===== src/rtl/uart_word_tx_if.sv =====
`default_nettype none
// ============================================================================
// Module      : uart_word_tx_if
// Description : Push-side handshake between the chip buffer FSM (master) and
//               the UART word transmitter (slave). One 16-bit word per
//               tx_vld pulse; tx_done tells the pusher the word has left the
//               pin. busy and err_ovr are status back to the pusher.
// Revision    : 1.0 - initial release
// ============================================================================
interface uart_word_tx_if;

  logic [15:0] tx_data;   // word to send, sampled DATA_DLY cycles after tx_vld
  logic        tx_vld;    // single-cycle send request
  logic        tx_done;   // single-cycle pulse after the last stop bit
  logic        busy;      // a word is in flight
  logic        err_ovr;   // sticky: a request arrived while busy

  // Pusher side: drives the word and the request, watches status.
  modport master (
    output tx_data,
    output tx_vld,
    input  tx_done,
    input  busy,
    input  err_ovr
  );

  // Transmitter side: consumes the word and the request, reports status.
  modport slave (
    input  tx_data,
    input  tx_vld,
    output tx_done,
    output busy,
    output err_ovr
  );

endinterface : uart_word_tx_if
`default_nettype wire


===== src/rtl/uart_word_tx.sv =====
`default_nettype none
// ============================================================================
// Module      : uart_word_tx
// Description : Sends one 16-bit word per tx_vld pulse on the UART line as two
//               serial bytes, high byte first, LSB first within each byte.
//               Default frame is 8N1 (20 bit times per word). Defining the
//               macro UART_PARITY_EN adds an even-parity bit to each byte
//               (8E1, 22 bit times per word).
//               Runs entirely in the clk_sys domain.
// Parameters  : BAUD_DIV - clk_sys cycles per UART bit, 2..65535
//               DATA_DLY - cycles from tx_vld to the valid tx_data sample
// Revision    : 1.0 - initial release
// ============================================================================
module uart_word_tx #(
  parameter int BAUD_DIV = 434,
  parameter int DATA_DLY = 1
) (
  input  wire logic         clk_sys,
  input  wire logic         rst,
  uart_word_tx_if.slave     push,
  output logic              uart_txd
);

  // --------------------------------------------------------------------------
  // Constants
  // --------------------------------------------------------------------------
  // Every bit period starts by loading this value and ends when the count
  // reaches zero, so each bit lasts exactly BAUD_DIV cycles.
  localparam logic [15:0] BAUD_LOAD  = 16'(BAUD_DIV - 1);

  // S_CAP dwells DATA_DLY cycles; the counter loads DATA_DLY-1 on entry and
  // the sample is taken in the cycle it reads zero.
  localparam logic [15:0] DLY_LOAD   = (DATA_DLY > 0) ? 16'(DATA_DLY - 1) : 16'd0;

  // With DATA_DLY = 0 the word is already valid alongside tx_vld, so the
  // capture happens in the accepting cycle and S_CAP is never visited.
  localparam bit          CAP_BYPASS = (DATA_DLY == 0);

  // FSM encoding
  localparam logic [2:0] S_IDLE  = 3'd0;
  localparam logic [2:0] S_CAP   = 3'd1;
  localparam logic [2:0] S_START = 3'd2;
  localparam logic [2:0] S_DATA  = 3'd3;
  localparam logic [2:0] S_STOP  = 3'd4;
  localparam logic [2:0] S_DONE  = 3'd5;
`ifdef UART_PARITY_EN
  localparam logic [2:0] S_PAR   = 3'd6;
`endif

  // --------------------------------------------------------------------------
  // State
  // --------------------------------------------------------------------------
  logic [2:0]  state_q,    state_d;
  logic [15:0] baud_q,     baud_d;      // bit-period down-counter
  logic [2:0]  bit_q,      bit_d;       // data bit index inside the byte
  logic        byte_sel_q, byte_sel_d;  // 0 = high byte, 1 = low byte
  logic [15:0] shreg_q,    shreg_d;     // word held for the whole frame
  logic [15:0] dly_q,      dly_d;       // S_CAP dwell counter
  logic        txd_q,      txd_d;       // registered line driver
  logic        ovr_q,      ovr_d;       // sticky overrun flag

  // --------------------------------------------------------------------------
  // Helpers
  // --------------------------------------------------------------------------
  logic [7:0] w_cur_byte;
  logic [2:0] w_bit_nxt;
  logic       w_baud_end;
  logic       w_can_accept;

  assign w_cur_byte   = byte_sel_q ? shreg_q[7:0] : shreg_q[15:8];
  assign w_bit_nxt    = bit_q + 3'd1;    // wraps 7 -> 0 at the end of a byte
  assign w_baud_end   = (baud_q == 16'd0);
  // The S_DONE cycle also accepts a word so consecutive words leave no idle
  // bit between them.
  assign w_can_accept = (state_q == S_IDLE) || (state_q == S_DONE);

  // Next-state, counter and line-value logic for the frame sequencer.
  always_comb begin
    state_d    = state_q;
    baud_d     = baud_q;
    bit_d      = bit_q;
    byte_sel_d = byte_sel_q;
    shreg_d    = shreg_q;
    dly_d      = dly_q;
    txd_d      = txd_q;
    ovr_d      = ovr_q;

    // A request while a frame is in progress is dropped; the frame itself is
    // left untouched and only the sticky flag records the event.
    if (push.tx_vld && !w_can_accept) begin
      ovr_d = 1'b1;
    end

    case (state_q)
      S_IDLE, S_DONE: begin
        txd_d = 1'b1;
        if (push.tx_vld) begin
          if (CAP_BYPASS) begin
            shreg_d    = push.tx_data;
            byte_sel_d = 1'b0;
            baud_d     = BAUD_LOAD;
            txd_d      = 1'b0;
            state_d    = S_START;
          end else begin
            dly_d      = DLY_LOAD;
            state_d    = S_CAP;
          end
        end else begin
          state_d = S_IDLE;
        end
      end

      S_CAP: begin
        if (dly_q == 16'd0) begin
          shreg_d    = push.tx_data;
          byte_sel_d = 1'b0;
          baud_d     = BAUD_LOAD;
          txd_d      = 1'b0;
          state_d    = S_START;
        end else begin
          dly_d = dly_q - 16'd1;
        end
      end

      S_START: begin
        if (w_baud_end) begin
          bit_d   = 3'd0;
          baud_d  = BAUD_LOAD;
          txd_d   = w_cur_byte[0];
          state_d = S_DATA;
        end else begin
          baud_d = baud_q - 16'd1;
        end
      end

      S_DATA: begin
        if (w_baud_end) begin
          bit_d  = w_bit_nxt;
          baud_d = BAUD_LOAD;
          if (bit_q == 3'd7) begin
`ifdef UART_PARITY_EN
            // Even parity: the bit makes the count of ones in 9 bits even.
            txd_d   = ^w_cur_byte;
            state_d = S_PAR;
`else
            txd_d   = 1'b1;
            state_d = S_STOP;
`endif
          end else begin
            txd_d = w_cur_byte[w_bit_nxt];
          end
        end else begin
          baud_d = baud_q - 16'd1;
        end
      end

`ifdef UART_PARITY_EN
      S_PAR: begin
        if (w_baud_end) begin
          baud_d  = BAUD_LOAD;
          txd_d   = 1'b1;
          state_d = S_STOP;
        end else begin
          baud_d = baud_q - 16'd1;
        end
      end
`endif

      S_STOP: begin
        if (w_baud_end) begin
          byte_sel_d = ~byte_sel_q;
          if (!byte_sel_q) begin
            // High byte finished: the low byte's start bit follows directly.
            baud_d  = BAUD_LOAD;
            txd_d   = 1'b0;
            state_d = S_START;
          end else begin
            txd_d   = 1'b1;
            state_d = S_DONE;
          end
        end else begin
          baud_d = baud_q - 16'd1;
        end
      end

      default: begin
        txd_d   = 1'b1;
        state_d = S_IDLE;
      end
    endcase
  end

  // Register all sequencer state; reset abandons any frame in flight.
  always_ff @(posedge clk_sys) begin
    if (rst) begin
      state_q    <= S_IDLE;
      baud_q     <= 16'd0;
      bit_q      <= 3'd0;
      byte_sel_q <= 1'b0;
      shreg_q    <= 16'd0;
      dly_q      <= 16'd0;
      txd_q      <= 1'b1;
      ovr_q      <= 1'b0;
    end else begin
      state_q    <= state_d;
      baud_q     <= baud_d;
      bit_q      <= bit_d;
      byte_sel_q <= byte_sel_d;
      shreg_q    <= shreg_d;
      dly_q      <= dly_d;
      txd_q      <= txd_d;
      ovr_q      <= ovr_d;
    end
  end

  // --------------------------------------------------------------------------
  // Outputs: all decoded from registers, so the pin and the status are
  // glitch-free.
  // --------------------------------------------------------------------------
  assign uart_txd     = txd_q;
  assign push.tx_done = (state_q == S_DONE);
  assign push.busy    = (state_q != S_IDLE) && (state_q != S_DONE);
  assign push.err_ovr = ovr_q;

endmodule : uart_word_tx
`default_nettype wire


===== src/flat_wrapper.sv =====
// flat-port wrapper written by rule: the top's interface ports become plain ports
module uart_word_tx_flat 
#(
  parameter int BAUD_DIV = 434,
  parameter int DATA_DLY = 1
)
  (clk_sys, rst, uart_txd, push_tx_data, push_tx_vld, push_tx_done, push_busy, push_err_ovr);
  uart_word_tx_if push_i ();
  input  wire logic clk_sys;
  input  wire logic rst;
  output logic uart_txd;
  input wire logic [$bits(push_i.tx_data)-1:0] push_tx_data;
  input wire logic [$bits(push_i.tx_vld)-1:0] push_tx_vld;
  output wire logic [$bits(push_i.tx_done)-1:0] push_tx_done;
  output wire logic [$bits(push_i.busy)-1:0] push_busy;
  output wire logic [$bits(push_i.err_ovr)-1:0] push_err_ovr;
  assign push_i.tx_data = push_tx_data;
  assign push_i.tx_vld = push_tx_vld;
  assign push_tx_done = push_i.tx_done;
  assign push_busy = push_i.busy;
  assign push_err_ovr = push_i.err_ovr;
  uart_word_tx #(.BAUD_DIV(BAUD_DIV), .DATA_DLY(DATA_DLY)) u_core (.clk_sys(clk_sys), .rst(rst), .push(push_i), .uart_txd(uart_txd));
endmodule

===== config.mk =====
export PLATFORM = ihp-sg13g2
export DESIGN_NAME = uart_word_tx_flat
export DESIGN_NICKNAME = d
export VERILOG_FILES = /design/src/rtl/uart_word_tx_if.sv /design/src/rtl/uart_word_tx.sv /design/src/flat_wrapper.sv
export SDC_FILE = /design/constraint.sdc
export NUM_CORES = 1
export LEC_CHECK = 0
export BUFFER_PORTS_ARGS = -buffer_cell sg13g2_buf_2
export CAP_MARGIN = 20
export CORE_MARGIN = 30
export CORE_UTILIZATION = 55
export DETAILED_ROUTE_END_ITERATION = 6
export GPL_ROUTABILITY_DRIVEN = 0
export MAX_ROUTING_LAYER = Metal4
export PLACE_DENSITY = 0.75
export SLEW_MARGIN = 20
export SYNTH_ARGS = -nofsm -noshare
export SYNTH_HDL_FRONTEND = slang
export SYNTH_SLANG_ARGS = --single-unit
export TNS_END_PERCENT = 100

===== constraint.sdc =====
create_clock -name clk_sys -period 2.2 [get_ports clk_sys]
set_clock_uncertainty 0.2 [all_clocks]
set_input_delay 0.44 -clock clk_sys [delete_from_list [all_inputs] [get_ports clk_sys]]
set_output_delay 0.44 -clock clk_sys [all_outputs]
set_load 0.01 [all_outputs]

# Yosys cells after proc, flatten, opt, wreduce, memory -nomap -nowiden
# Cells that the tools add are included.
# op_classes
addsub	3
multipliers	0
div	0
n_lt_le_gt_ge	1
n_eq_ne	15
n_shift	0
n_mux	31
bitwise	1
n_reduce_logical	21
# op_table
cell	n
16-bit 2-to-1 mux	6
16-bit one-hot mux with 3 select lines	1
16-bit zero test	2
16-bit one-hot mux with 2 select lines	1
16-bit by 1-bit subtractor with 16-bit output, second input constant	2
3-bit 2-to-1 mux	8
3-bit one-hot mux with 5 select lines	1
3-bit AND reduction	4
2-bit by 1-bit inequality test with 1-bit output, second input constant	5
3-bit == test, second input constant	3
1-bit 2-to-1 mux	9
8-bit 2-to-1 mux	1
3-bit by 2-bit == test with 1-bit output, second input constant	2
3-bit inequality test, second input constant	2
3-bit one-hot mux with 2 select lines	1
2-bit nonzero test	3
3-bit nonzero test	2
5-bit AND reduction	1
3-bit by 4-bit less-than comparator with 1-bit output, second input constant	1
2-bit inequality test, second input constant	2
1-bit one-hot mux with 4 select lines	1
4-bit AND reduction	1
2-bit OR reduction	2
3-bit by 1-bit adder with 3-bit output, second input constant	1
other kinds (9)	10
# word_totals
register_bits	57
latchBits	0
mem_bits_rw	0
rom_bits	0
n_memories	0

# Longest topological paths before layout
# Gate-level depths: netlist of run 1.
# logic_depth
word_depth	6
depth_mapped	8

# Least setup slack after synthesis of run 1
# OpenSTA, ideal clock, no wires.
# synth_path
kind	flip-flop to flip-flop
startpoint	register u_core.dly_q[2]
endpoint	register u_core.dly_q[3]
setup_ns	0.138
arrival_ns	1.179
required_ns	1.862
setup_slack_ns	0.683
path_stages_with_launch	7
cell_sequence	dfrbpq_1 nor4_2 nand4_1 and2_1 buf_4 or2_2 a221oi_1
# synth_via
elab_chain_cells	3
elab_cells_between_ends	6
# synth_rtl
element	line	text
from (decl)	uart_word_tx.sv:58	logic [15:0] dly_q, dly_d;
from (signal assigned)	uart_word_tx.sv:210	dly_q <= dly_d;
16-bit by 1-bit subtractor with 16-bit output / 16-bit zero test (equally long branches)	uart_word_tx.sv:121, uart_word_tx.sv:114	
16-bit 2-to-1 mux / 2-bit inequality test (equally long branches)	-	
16-bit one-hot mux with 2 select lines / 3-bit AND reduction (equally long branches)	-	
# Parallel ways exist; a longest one is shown, timed or not. The select of a mux whose other input is x is not followed.
# A chain may end at the register's enable or synchronous reset.

# Worst setup path after layout of run 1
# layout_path
startpoint	register u_core.dly_q[3]
endpoint	register u_core.baud_q[4]
# layout_via
elab_chain_cells	3
# layout_rtl
element	line	text
16-bit zero test	uart_word_tx.sv:114	if (dly_q == 16'd0) begin
2-bit by 1-bit inequality test with 1-bit output (no source line)	-	
3-bit AND reduction (no source line)	-	
to (signal assigned)	uart_word_tx.sv:206	baud_q <= baud_d;
to (decl)	uart_word_tx.sv:54	logic [15:0] baud_q, baud_d;
# No other way between the ends.

==> results.md, run 1 <==
- R2R Setup Slk: roughly 0.32 ns
- Setup_tns: 0 ns
- Cts bufs inserted: 17
- Residual DRC count: 0
- RR Endpoint: u_core.baud_q[4]
- Status: finished with violations
- Well tap count: 0
- Cell variety after synth: 35
- Combinational family with the most area after synthesis: simple AND/OR/NAND/NOR gates
- Worst Setup EP: u_core.baud_q[4]
- Final worst-path cycle share: 85.7%
- Yosys warns: 1
- Worst EP required: between 2 and 2.5 ns
- Max H-tree Level: 4
- Vias per cell: between 6 and 7
- Fmax: 531 MHz
- Compound-Gate Fraction of Synth Area: between 15 and 20%
- CTS Hold Bufs: 0
- Die Span X: ~160 um
- Max Cap Viol: 0
- Slew margin rel.: between 80% and 90%
- Share of layout cells above drive strength 1: 10.2%
- Main synth FF type: dfrbpq_1
- Post-CTS Setup Bufs: 0
- Inst Count DP: around 480
- Crit path cell chain: nor4_2 -> nand4_1 -> nor2_2 -> buf_1 -> nor3_1 -> nor4_1
- Initial Util: around 57%
- Worst Hold Class: primary input to flip-flop
- Unrepaired setup endpoints after global routing: false
- CP max stage cell: nand4_1
- # resized after CTS: 0
- Clock Latency Late Sink: 0.33 ns
- Cells after Synth: slightly below 400
- CTS root buffer: buf_4
- Initial antenna violation count: 0
- First-pass GRT wire length: approximately 18 mm
- Routed WL: approximately 11 mm
- Max-fanout violation count: 1
- Leak Pwr: ~250 nW
- Worst path buffer plus inverter count: 1
- Slew Limit Fails: 0
- Vias: slightly above 3,000
- Flops & latches, synth: 57
- DR pass1 iterations: 4
- PortBufs: 22
- Post-DP HPWL: approximately 8.4 mm
- Actual slew at the worst max-slew pin: 0.328 ns
- XOR/XNOR Fraction of Synth Area: less than 1%
- Core Box Area: between 0.01 and 0.015 mm2
- Final Hold Viols: 0
- Crit Path Category: flip-flop to flip-flop
- Diodes inserted: 0
- CTS tree: built
- Max IR drop VDD: around 8900 uV
- Grt Metal2 use: ~15%
- Die Footprint: roughly 0.027 mm2
- Endpoints failing setup: 0
- Longest Clk Path Bufs: 2
- GR Util All Layers: slightly below 8%
- Syn Area/Cell: 15.4 um2
- Mux cell area share after synthesis: about 2.8%
- Metal4 Usage GRT: 0%
- Die Span Y: 165 um
- Critical path's largest stage delay: 0.34 ns
- Min cycle time layout: between 1.5 and 2 ns
- Worst path top cell family by delay: simple AND/OR/NAND/NOR gates
- CTS clk-pin slew, worst paths: ~0.030 ns
- Place WS: around 0.33 ns
- Critical path launch point type: flip-flop
- Power per cell area: between 600 and 700 mW/mm2
- Row cnt: 27
- Largest net degree at the start of global routing: 17
- Number of primary I/O pins: 23
- Nets: approximately 520
- Remaining global-route overflow: 0
- Post-Syn Area: 0.00602 mm2
- Post-route non-filler standard cell count: around 500
- Fill cell count: between 500 and 600
- CP Depth: 6
- Number of global-route vias before repair: 3,032
- Register area share after synthesis: 46.4%
- Worst EP arrival: approximately 1.9 ns
- Worst Setup SP: u_core.dly_q[3]
- R2R cell count: 6
- Routed wire per std cell: ~22 um
- Worst setup margin: about 0.32 ns
- Clock sinks: 57
- Metal3 usage: 8.79%
- Starting DRT DRC Count: ~180
- Simple-gate area share of the yosys netlist: ~29%
- Busiest layer in global routing: Metal2
- CP endpoint kind: flip-flop
- Syn-to-layout area delta: 17.1%
- Violated checks: fanout limit
- RR Startpoint: u_core.dly_q[3]
- Crit-path max FO: 8
- Post-DRT Antenna Nets: 0
-- synth_stat cells, types with 2 or more instances --
cell type | n | share of area, %
dfrbpq_1 | 57 | 46
a21oi_1 | 52 | 7.8
nand2_1 | 51 | 6.1
nor2_1 | 28 | 3.4
inv_1 | 17 | 1.5
nand3_1 | 17 | 2.6
o21ai_1 | 17 | 2.6
nor3_1 | 16 | 2.4
buf_1 | 14 | 1.7
a22oi_1 | 13 | 2.3
nand2b_1 | 13 | 2.0
a221oi_1 | 9 | 2.2
and2_1 | 9 | 1.4
nor4_1 | 9 | 1.6
and3_1 | 7 | 1.5
nand4_1 | 6 | 1.1
nor2b_1 | 6 | 0.90
buf_2 | 5 | 0.75
mux2_1 | 5 | 1.5
nor4_2 | 5 | 1.8
or2_1 | 5 | 0.75
a21o_1 | 4 | 0.84
buf_4 | 4 | 0.96
or2_2 | 3 | 0.54
or4_1 | 3 | 0.72
xnor2_1 | 3 | 0.72
and4_1 | 2 | 0.48
mux4_1 | 2 | 1.3
nand3b_1 | 2 | 0.42
or3_1 | 2 | 0.42
or3_2 | 2 | 0.48
-- sequential cells by signal, indices dropped and copies added (netlist names) --
name and cells:
u_core.state_q 3, u_core.dly_q 16, u_core.push.err_ovr 1, u_core.bit_q 3, u_core.byte_sel_q 1, u_core.uart_txd 1
u_core.shreg_q 16, u_core.baud_q 16
-- stage by stage --
| step | utilization [%] | power, mW | hold WS (ns) | area, um2 |
|---|---|---|---|---|
| final | 66.4 | 4.26 | 0.0689 | 7060 |
| after global routing | 66.4 | 4.49 | 0.0543 | 7060 |
| after CTS | 66.4 | 4.26 | 0.0605 | 7060 |
| after detailed placement | 62.3 | 3.38 | 0.0796 | 6630 |
| after global placement | 62.3 | 3.33 | 0.0746 | 6630 |
| after floorplan | - | 3.05 | 0.0646 | 6430 |
-- worst min path at each step --
stage | startpoint | to | slack (ns) | depth (start not counted)
finish | rst | u_core.dly_q[5] | 0.07 | 2
global route | rst | u_core.dly_q[5] | 0.05 | 2
CTS | rst | u_core.dly_q[5] | 0.06 | 2
detailed placement | u_core.dly_q[15] | u_core.dly_q[15] | 0.08 | 2
global placement | u_core.push.err_ovr | u_core.push.err_ovr | 0.07 | 2
floorplan | u_core.dly_q[15] | u_core.dly_q[15] | 0.06 | 2
-- layer usage --
metal	wire, um	vias to the layer above
Metal4	246	0
Metal1	-	1590
Metal5	0	-
Metal2	5910	1396
Metal3	4810	63
-- kinds of logic (layout without fill, tap and decap cells) --
family	count (synthesis)	in the layout
buf+inv	41	94
xor+xnor	3	3
other cells	1	57
compound gates	96	96
mux	7	7
simple gates	187	187
flops	57	57
-- power by group --
group	internal [mW]	switching, mW
combinational	0.592	0.920
sequential	1.75	0.129
clock	0.556	0.311
total	2.90	1.36
-- area by class of cell --
| type | count | area, um2 | share of cell area, % |
|---|---|---|---|
| Sequential cell | 57 | 2790 | 39.6 |
| Tie cell | 57 | 414 | 5.86 |
| Inverter | 17 | 92.5 | 1.31 |
| Timing Repair Buffer | 53 | 425 | 6.02 |
| Clock inverter | 7 | 38.1 | 0.540 |
| Clock buffer | 17 | 392 | 5.55 |
| Multi-Input combinational cell | 293 | 2900 | 41.1 |
-- cell usage in the layout, fill, tap and decap left out, drive strengths merged, types with 16 or more instances in the layout --
| cell | n |
|---|---|
| a21oi | 53 |
| buf | 70 |
| dfrbpq | 57 |
| inv | 24 |
| nand2 | 51 |
| nand3 | 17 |
| nor2 | 29 |
| nor3 | 16 |
| o21ai | 17 |
| tiehi | 57 |
Power figures use the tool's default switching activity.
==> inputs of run 2 (changes only) <==
Settings changed: CORE_UTILIZATION 55 to 30, MAX_ROUTING_LAYER Metal4 to unset, PLACE_DENSITY 0.75 to unset.
==> run 2 against run 1 <==
The run still ends with fanout limit unresolved. Register-to-register slack gained 0.03 ns. Critical endpoint is now u_core.state_q[2]. Non-clock buffer count stayed put. Worst hold slack gained 0.023 ns.
==> results.md, run 2 (same netlist as run 1, synthesis figures left out) <==
- Status: finished with violations
- Violated checks: fanout limit
- Fmax: around 540 MHz
- Setup_tns: 0 ns
- Hold depth: 2
- RR Startpoint: u_core.dly_q[2]
- First-pass GRT wire length: ~18 mm
- Vias: between 2,000 and 3,000
- Leak Pwr: 804 nW
- Remaining global-route overflow: 0
- Layout Utilization: 37.6%
- Biggest regs: u_core.baud_q (16), u_core.dly_q (16), u_core.shreg_q (16)
- Worst Hold Class: flip-flop to flip-flop
- Hold_ws: a little over 0.09 ns
- Clock sinks: 57
- Crit-path max FO: 7
- Final worst-path cycle share: a little over four fifths
- Diodes inserted: 0
- Number of primary I/O pins: 23
- Crit Path Category: flip-flop to flip-flop
- Vias per cell: a little under 6
- Largest net degree at the start of global routing: 17
- Routed wire per std cell: approximately 22 um
- CTS tree: built
- Well tap count: 0
- Initial Util: between 30% and 40%
- Final Hold Viols: 0
- Post-DP HPWL: 8.60 mm
- Core Box Area: slightly below 0.02 mm2
- Clock Latency Late Sink: around 0.30 ns
- CTS clk-pin slew, worst paths: roughly 0.03 ns
- R2R Setup Slk: between 0.3 and 0.4 ns
- Max H-tree Level: 4
- Die Span Y: 202 um
- Routed WL: approximately 11 mm
- Critical path's largest stage delay: between 0.3 and 0.4 ns
- Unrepaired setup endpoints after global routing: false
- Critical path launch point type: flip-flop
- Endpoints failing setup: 0
- CP max stage cell: nand4_1
- Die Span X: around 200 um
- Slew Limit Fails: 0
- Starting DRT DRC Count: roughly 160
- Initial antenna violation count: 0
- Residual DRC count: 0
- Syn-to-layout area delta: 23.1%
- Post-DRT Antenna Nets: 0
- Nets: 515
- Hold Crit Start: u_core.dly_q[15]
- Fill cell count: ~1,300
- Worst EP required: about 2.2 ns
- Max IR drop VDD: 8100 uV
- Hold Path End: u_core.dly_q[15]
- CTS root buffer: buf_8
- Max Cap Viol: 0
- Number of global-route vias before repair: slightly above 3,000
- RR Endpoint: u_core.state_q[2]
- Most frequent cells in the layout: dfrbpq_1, tiehi, a21oi_1, nand2_1, buf_1
- PortBufs: 22
- R2R cell count: 6
- Worst path top cell family by delay: simple AND/OR/NAND/NOR gates
- Row cnt: 37
- Slew margin rel.: a little under nine tenths
- Longest Clk Path Bufs: 2
- CTS Hold Bufs: 0
- Share of layout cells above drive strength 1: between 10% and 20%
- # resized after CTS: 0
- Worst path buffer plus inverter count: 1
- Min cycle time layout: between 1.5 and 2 ns
- Cts bufs inserted: 17
- DR pass1 iterations: 4
- Actual slew at the worst max-slew pin: roughly 0.35 ns
- Die Footprint: 0.0407 mm2
- CP endpoint kind: flip-flop
- Worst EP arrival: 1.80 ns
- Crit path cell chain: nor4_2 -> nand4_1 -> and2_1 -> buf_1 -> or3_2 -> a221oi_1
- GR Util All Layers: 3.73%
- Max-fanout violation count: 1
- Power per cell area: approximately 660 mW/mm2
- Post-CTS Setup Bufs: 0
## run 2: changes by cell type in the layout (fill, tap and decap cells not counted)
cell / previous run / this run
buf_1: 31 / 30
buf_2: 22 / 23
buf_8: 16 / 1
buf_4: 1 / 0
buf_16: 0 / 16
## run 2: worst register-to-register path: stages, from the launching register on
cell and delay, ns:
dfrbpq_1 0.20, nor4_2 0.24, nand4_1 0.34, and2_1 0.23, buf_1 0.14, or3_2 0.20, a221oi_1 0.15
## run 2: power by group
part,switching (mW),total [mW],internal [mW]
sequential,0.123,1.87,1.75
clock,0.400,1.50,1.10
combinational,0.907,1.50,0.594
total,1.43,4.87,3.44
## run 2: stage by stage
step / area, um2 / setup slack, ns / instances / power [mW]
2_1_floorplan: 6430 / 0.683 / 448 / 3.05
3_3_place_gp: 6630 / 0.397 / 477 / 3.35
6_report: 7420 / 0.350 / 501 / 4.87
4_1_cts: 7420 / 0.338 / 501 / 4.90
5_1_grt: 7420 / 0.237 / 501 / 5.14
3_5_place_dp: 6630 / 0.353 / 477 / 3.38
## run 2: metal layers
| layer | track usage, % | wire length, um |
|---|---|---|
| Metal3 | 6.16 | 4920 |
| Metal4 | 0.0212 | 241 |
| Metal2 | 9.04 | 5890 |
| Metal5 | 0 | 0 |
## run 2: worst max-delay path by stage
stage               startpoint                end  slack [ns]  depth (start not counted)
2_1_floorplan  u_core.dly_q[2]    u_core.dly_q[3]        0.68                          6
3_3_place_gp   u_core.dly_q[2]  u_core.state_q[2]        0.40                          6
3_5_place_dp   u_core.dly_q[2]  u_core.state_q[2]        0.35                          6
4_1_cts        u_core.dly_q[2]  u_core.state_q[2]        0.34                          6
5_1_grt        u_core.dly_q[3]  u_core.shreg_q[3]        0.24                          6
6_report       u_core.dly_q[2]  u_core.state_q[2]        0.35                          6
## run 2: layout make-up
class | count | area [um2] | share of cell area (%)
clock buffers | 17 | 749 | 10.1
clock inverters | 7 | 38.1 | 0.514
inverters | 17 | 92.5 | 1.25
multi-input cells | 293 | 2900 | 39.1
flip-flops and latches | 57 | 2790 | 37.7
tie cells | 57 | 414 | 5.58
repair buffers | 53 | 426 | 5.75
==> inputs of run 3 (changes only) <==
Settings changed: ABC_AREA set to 1.
Clock period 2.2 ns to 1.64 ns, I/O delays scaled along.
==> run 3 against run 2 <==
The run ends with fanout limit, setup timing unresolved. Register-to-register slack worse by 0.56 ns. Worst hold slack lost 0.056 ns. Flip-flop and latch count unchanged. Via count is 14% higher. Sequential power up 47%. First-iteration DRC count grew 24%. Non-clock buffer count rose by 69. Die area increased by 0.13%. Synthesized area rose by 0.18%. Largest cell class unchanged. Largest power group is now combinational logic.
==> results.md, run 3 <==
- Status: finished with violations
- Violated checks: fanout limit, setup timing
- Unrepaired setup endpoints after global routing: true
- Synth area leaders: dfrbpq_1, nand2_1, o21ai_1
- Compound-Gate Fraction of Synth Area: between 10% and 20%
- Cts bufs inserted: 17
- CTS clk-pin slew, worst paths: roughly 0.030 ns
- Max-fanout violation count: 1
- Post-Syn Area: 0.00603 mm2
- Largest net degree at the start of global routing: 17
- Max H-tree Level: 4
- Crit-path max FO: 8
- Slew Limit Fails: 0
- Slew margin rel.: between 90% and 100%
- Setup_tns: -8.64 ns
- Core Box Area: 0.0197 mm2
- Register area share after synthesis: 46.3%
- Flops & latches, synth: 57
- Number of primary I/O pins: 23
- Number of global-route vias before repair: 3,228
- Post-route non-filler standard cell count: 625
- Total Power: roughly 8.3 mW
- Wl on Metal2: between 6 and 7 mm
- Diodes inserted: 0
- Post-DP HPWL: about 8.8 mm
- CP endpoint kind: flip-flop
- WL Metal4: ~900 um
- Longest Clk Path Bufs: 2
- Clock Latency Late Sink: about 0.30 ns
- Vias per cell: 5.40
- Endpoints failing setup: 56
- Row cnt: 37
- DR WL Metal3: ~4.6 mm
- Most common cell after layout, fill and taps aside: buf_1
- Die Footprint: 0.0407 mm2
- Synth top cells by count: nand2_1, dfrbpq_1, inv_1, o21ai_1, nor2_1
- Biggest regs: u_core.baud_q (16), u_core.dly_q (16), u_core.shreg_q (16)
- Nets: 639
- Routed WL: 12.4 mm
- Routed wire per std cell: between 15 and 20 um
- Leak Pwr: roughly 750 nW
- PortBufs: 22
- Inst Count DP: a little under 600
- Crit Path Category: flip-flop to flip-flop
- Post-synth top area cell: dfrbpq_1
- Synth top area share: a little under half
- Most frequent cells in the layout: buf_1, inv_1, nand2_1, tiehi, dfrbpq_1
- Final worst-path cycle share: 113%
- Max Cap Viol: 0
- CTS tree: built
- Syn Area/Cell: approximately 14 um2
- Most common cell in the netlist: nand2_1
- Well tap count: 0
- Post-DRT Antenna Nets: 0
- Worst Hold Class: primary input to flip-flop
- Mux cell area share after synthesis: 0%
- CTS root buffer: buf_8
- Worst setup margin: -0.212 ns
- Cell variety after synth: 28
- Share of layout cells above drive strength 1: between 20% and 30%
- DR pass1 iterations: 4
- Place WS: -0.204 ns
- Cells after Synth: 444
- Power per cell area: approximately 960 mW/mm2
- Min cycle time layout: roughly 1.9 ns
- XOR/XNOR Fraction of Synth Area: 1.68%
- Initial antenna violation count: 0
- Worst EP required: approximately 1.6 ns
- Worst EP arrival: around 1.8 ns
- Critical path launch point type: flip-flop
- Vias: 3,373
- Remaining global-route overflow: 0
- Simple-gate area share of the yosys netlist: 27.6%
- Max IR drop VDD: between 15,000 and 20,000 uV
- Main synth FF type: dfrbpq_1
- Fmax: about 540 MHz
- Die Span Y: about 200 um
- Initial Util: roughly 31%
- Final Hold Viols: 0
- Actual slew at the worst max-slew pin: between 0.2 and 0.25 ns
- GR Util All Layers: between 4 and 5%
- Combinational family with the most area after synthesis: simple AND/OR/NAND/NOR gates
- Syn-to-layout area delta: 43.3%
- Starting DRT DRC Count: roughly 200
- Residual DRC count: 0
- Clock sinks: 57
- Die Span X: 202 um
- Yosys warns: 1
- First-pass GRT wire length: around 19 mm
[run 3: cell count changes in the layout (fill, tap and decap cells not counted), moves of 12 or more]
cell / delta
a22oi_1: -12
o21ai_1: +35
buf_8: +15
inv_1: +34
nand3_1: +12
buf_1: +36
nor2_2: +24
nor3_1: -12
[run 3: power by group]
group          total (mW)  switching [mW]  internal [mW]
Sequential           2.75           0.211           2.54
Combinational        3.54            1.83           1.71
Clock                2.01           0.545           1.47
Total                8.30            2.59           5.71
[run 3: stage by stage]
stage	hold slack, ns	util (%)	area [um2]
2_1_floorplan	0.0660	-	6620
3_5_place_dp	0.0789	36.6	7220
3_3_place_gp	0.0736	36.6	7220
4_1_cts	0.0136	42.5	8380
5_1_grt	0.0112	43.8	8650
6_report	0.0352	43.8	8650
[run 3: layout make-up]
class / instances / area [um2]
timing repair buffer: 122 / 1440
inverter: 54 / 310
multi-input combinational: 311 / 2900
clock buffer: 17 / 749
sequential: 57 / 2800
clock inverter: 7 / 38.1
fill: 1231 / 11100
tie: 57 / 414
[run 3: cells by family (layout without fill, tap and decap cells)]
| group | after synthesis | count (layout) |
|---|---|---|
| and+or+nand+nor | 198 | 198 |
| AOI/OAI and AO/OA | 106 | 106 |
| buffers and inverters | 75 | 200 |
| DFF | 57 | 57 |
| xor gates and xnor gates | 7 | 7 |
| other | 1 | 57 |
[run 3: worst paths after layout]
check | startpoint | endpoint | slack [ns] | cells after the start
worst min-delay path | push_tx_vld | u_core.push.err_ovr | 0.04 | 3
worst max register to register | u_core.dly_q[1] | u_core.shreg_q[4] | -0.21 | 13
worst max-delay path | u_core.dly_q[1] | u_core.shreg_q[4] | -0.21 | 13
worst min register to register | u_core.push.err_ovr | u_core.push.err_ovr | 0.09 | 2
[run 3: critical path, cell delays in order (launching register included)]
cell and delay (ns):
dfrbpq_2 0.18, nor2_2 0.06, nand4_1 0.15, nor3_2 0.11, nand4_1 0.17, nor3_2 0.12
buf_2 0.11, nand2_2 0.06, nor2_2 0.07, nand3_1 0.11, buf_8 0.13, buf_16 0.08
o21ai_1 0.10, a21oi_1 0.06
[run 3: what timing repair did]
action	CTS	global route
gates resized for setup	32	25
hold buffers	1	0
gates cloned	0	0
pin swaps	15	13
setup buffers	18	6
endpoints found under the hold margin	1	0
endpoints found under the setup margin	56	56
[run 3: routing by layer]
| layer | share of wire [%] | global-route usage (%) |
|---|---|---|
| Metal3 | 37 | 5.65 |
| Metal2 | 55 | 10.9 |
| Metal5 | 0 | 0 |
| Metal4 | 7.3 | 0.127 |
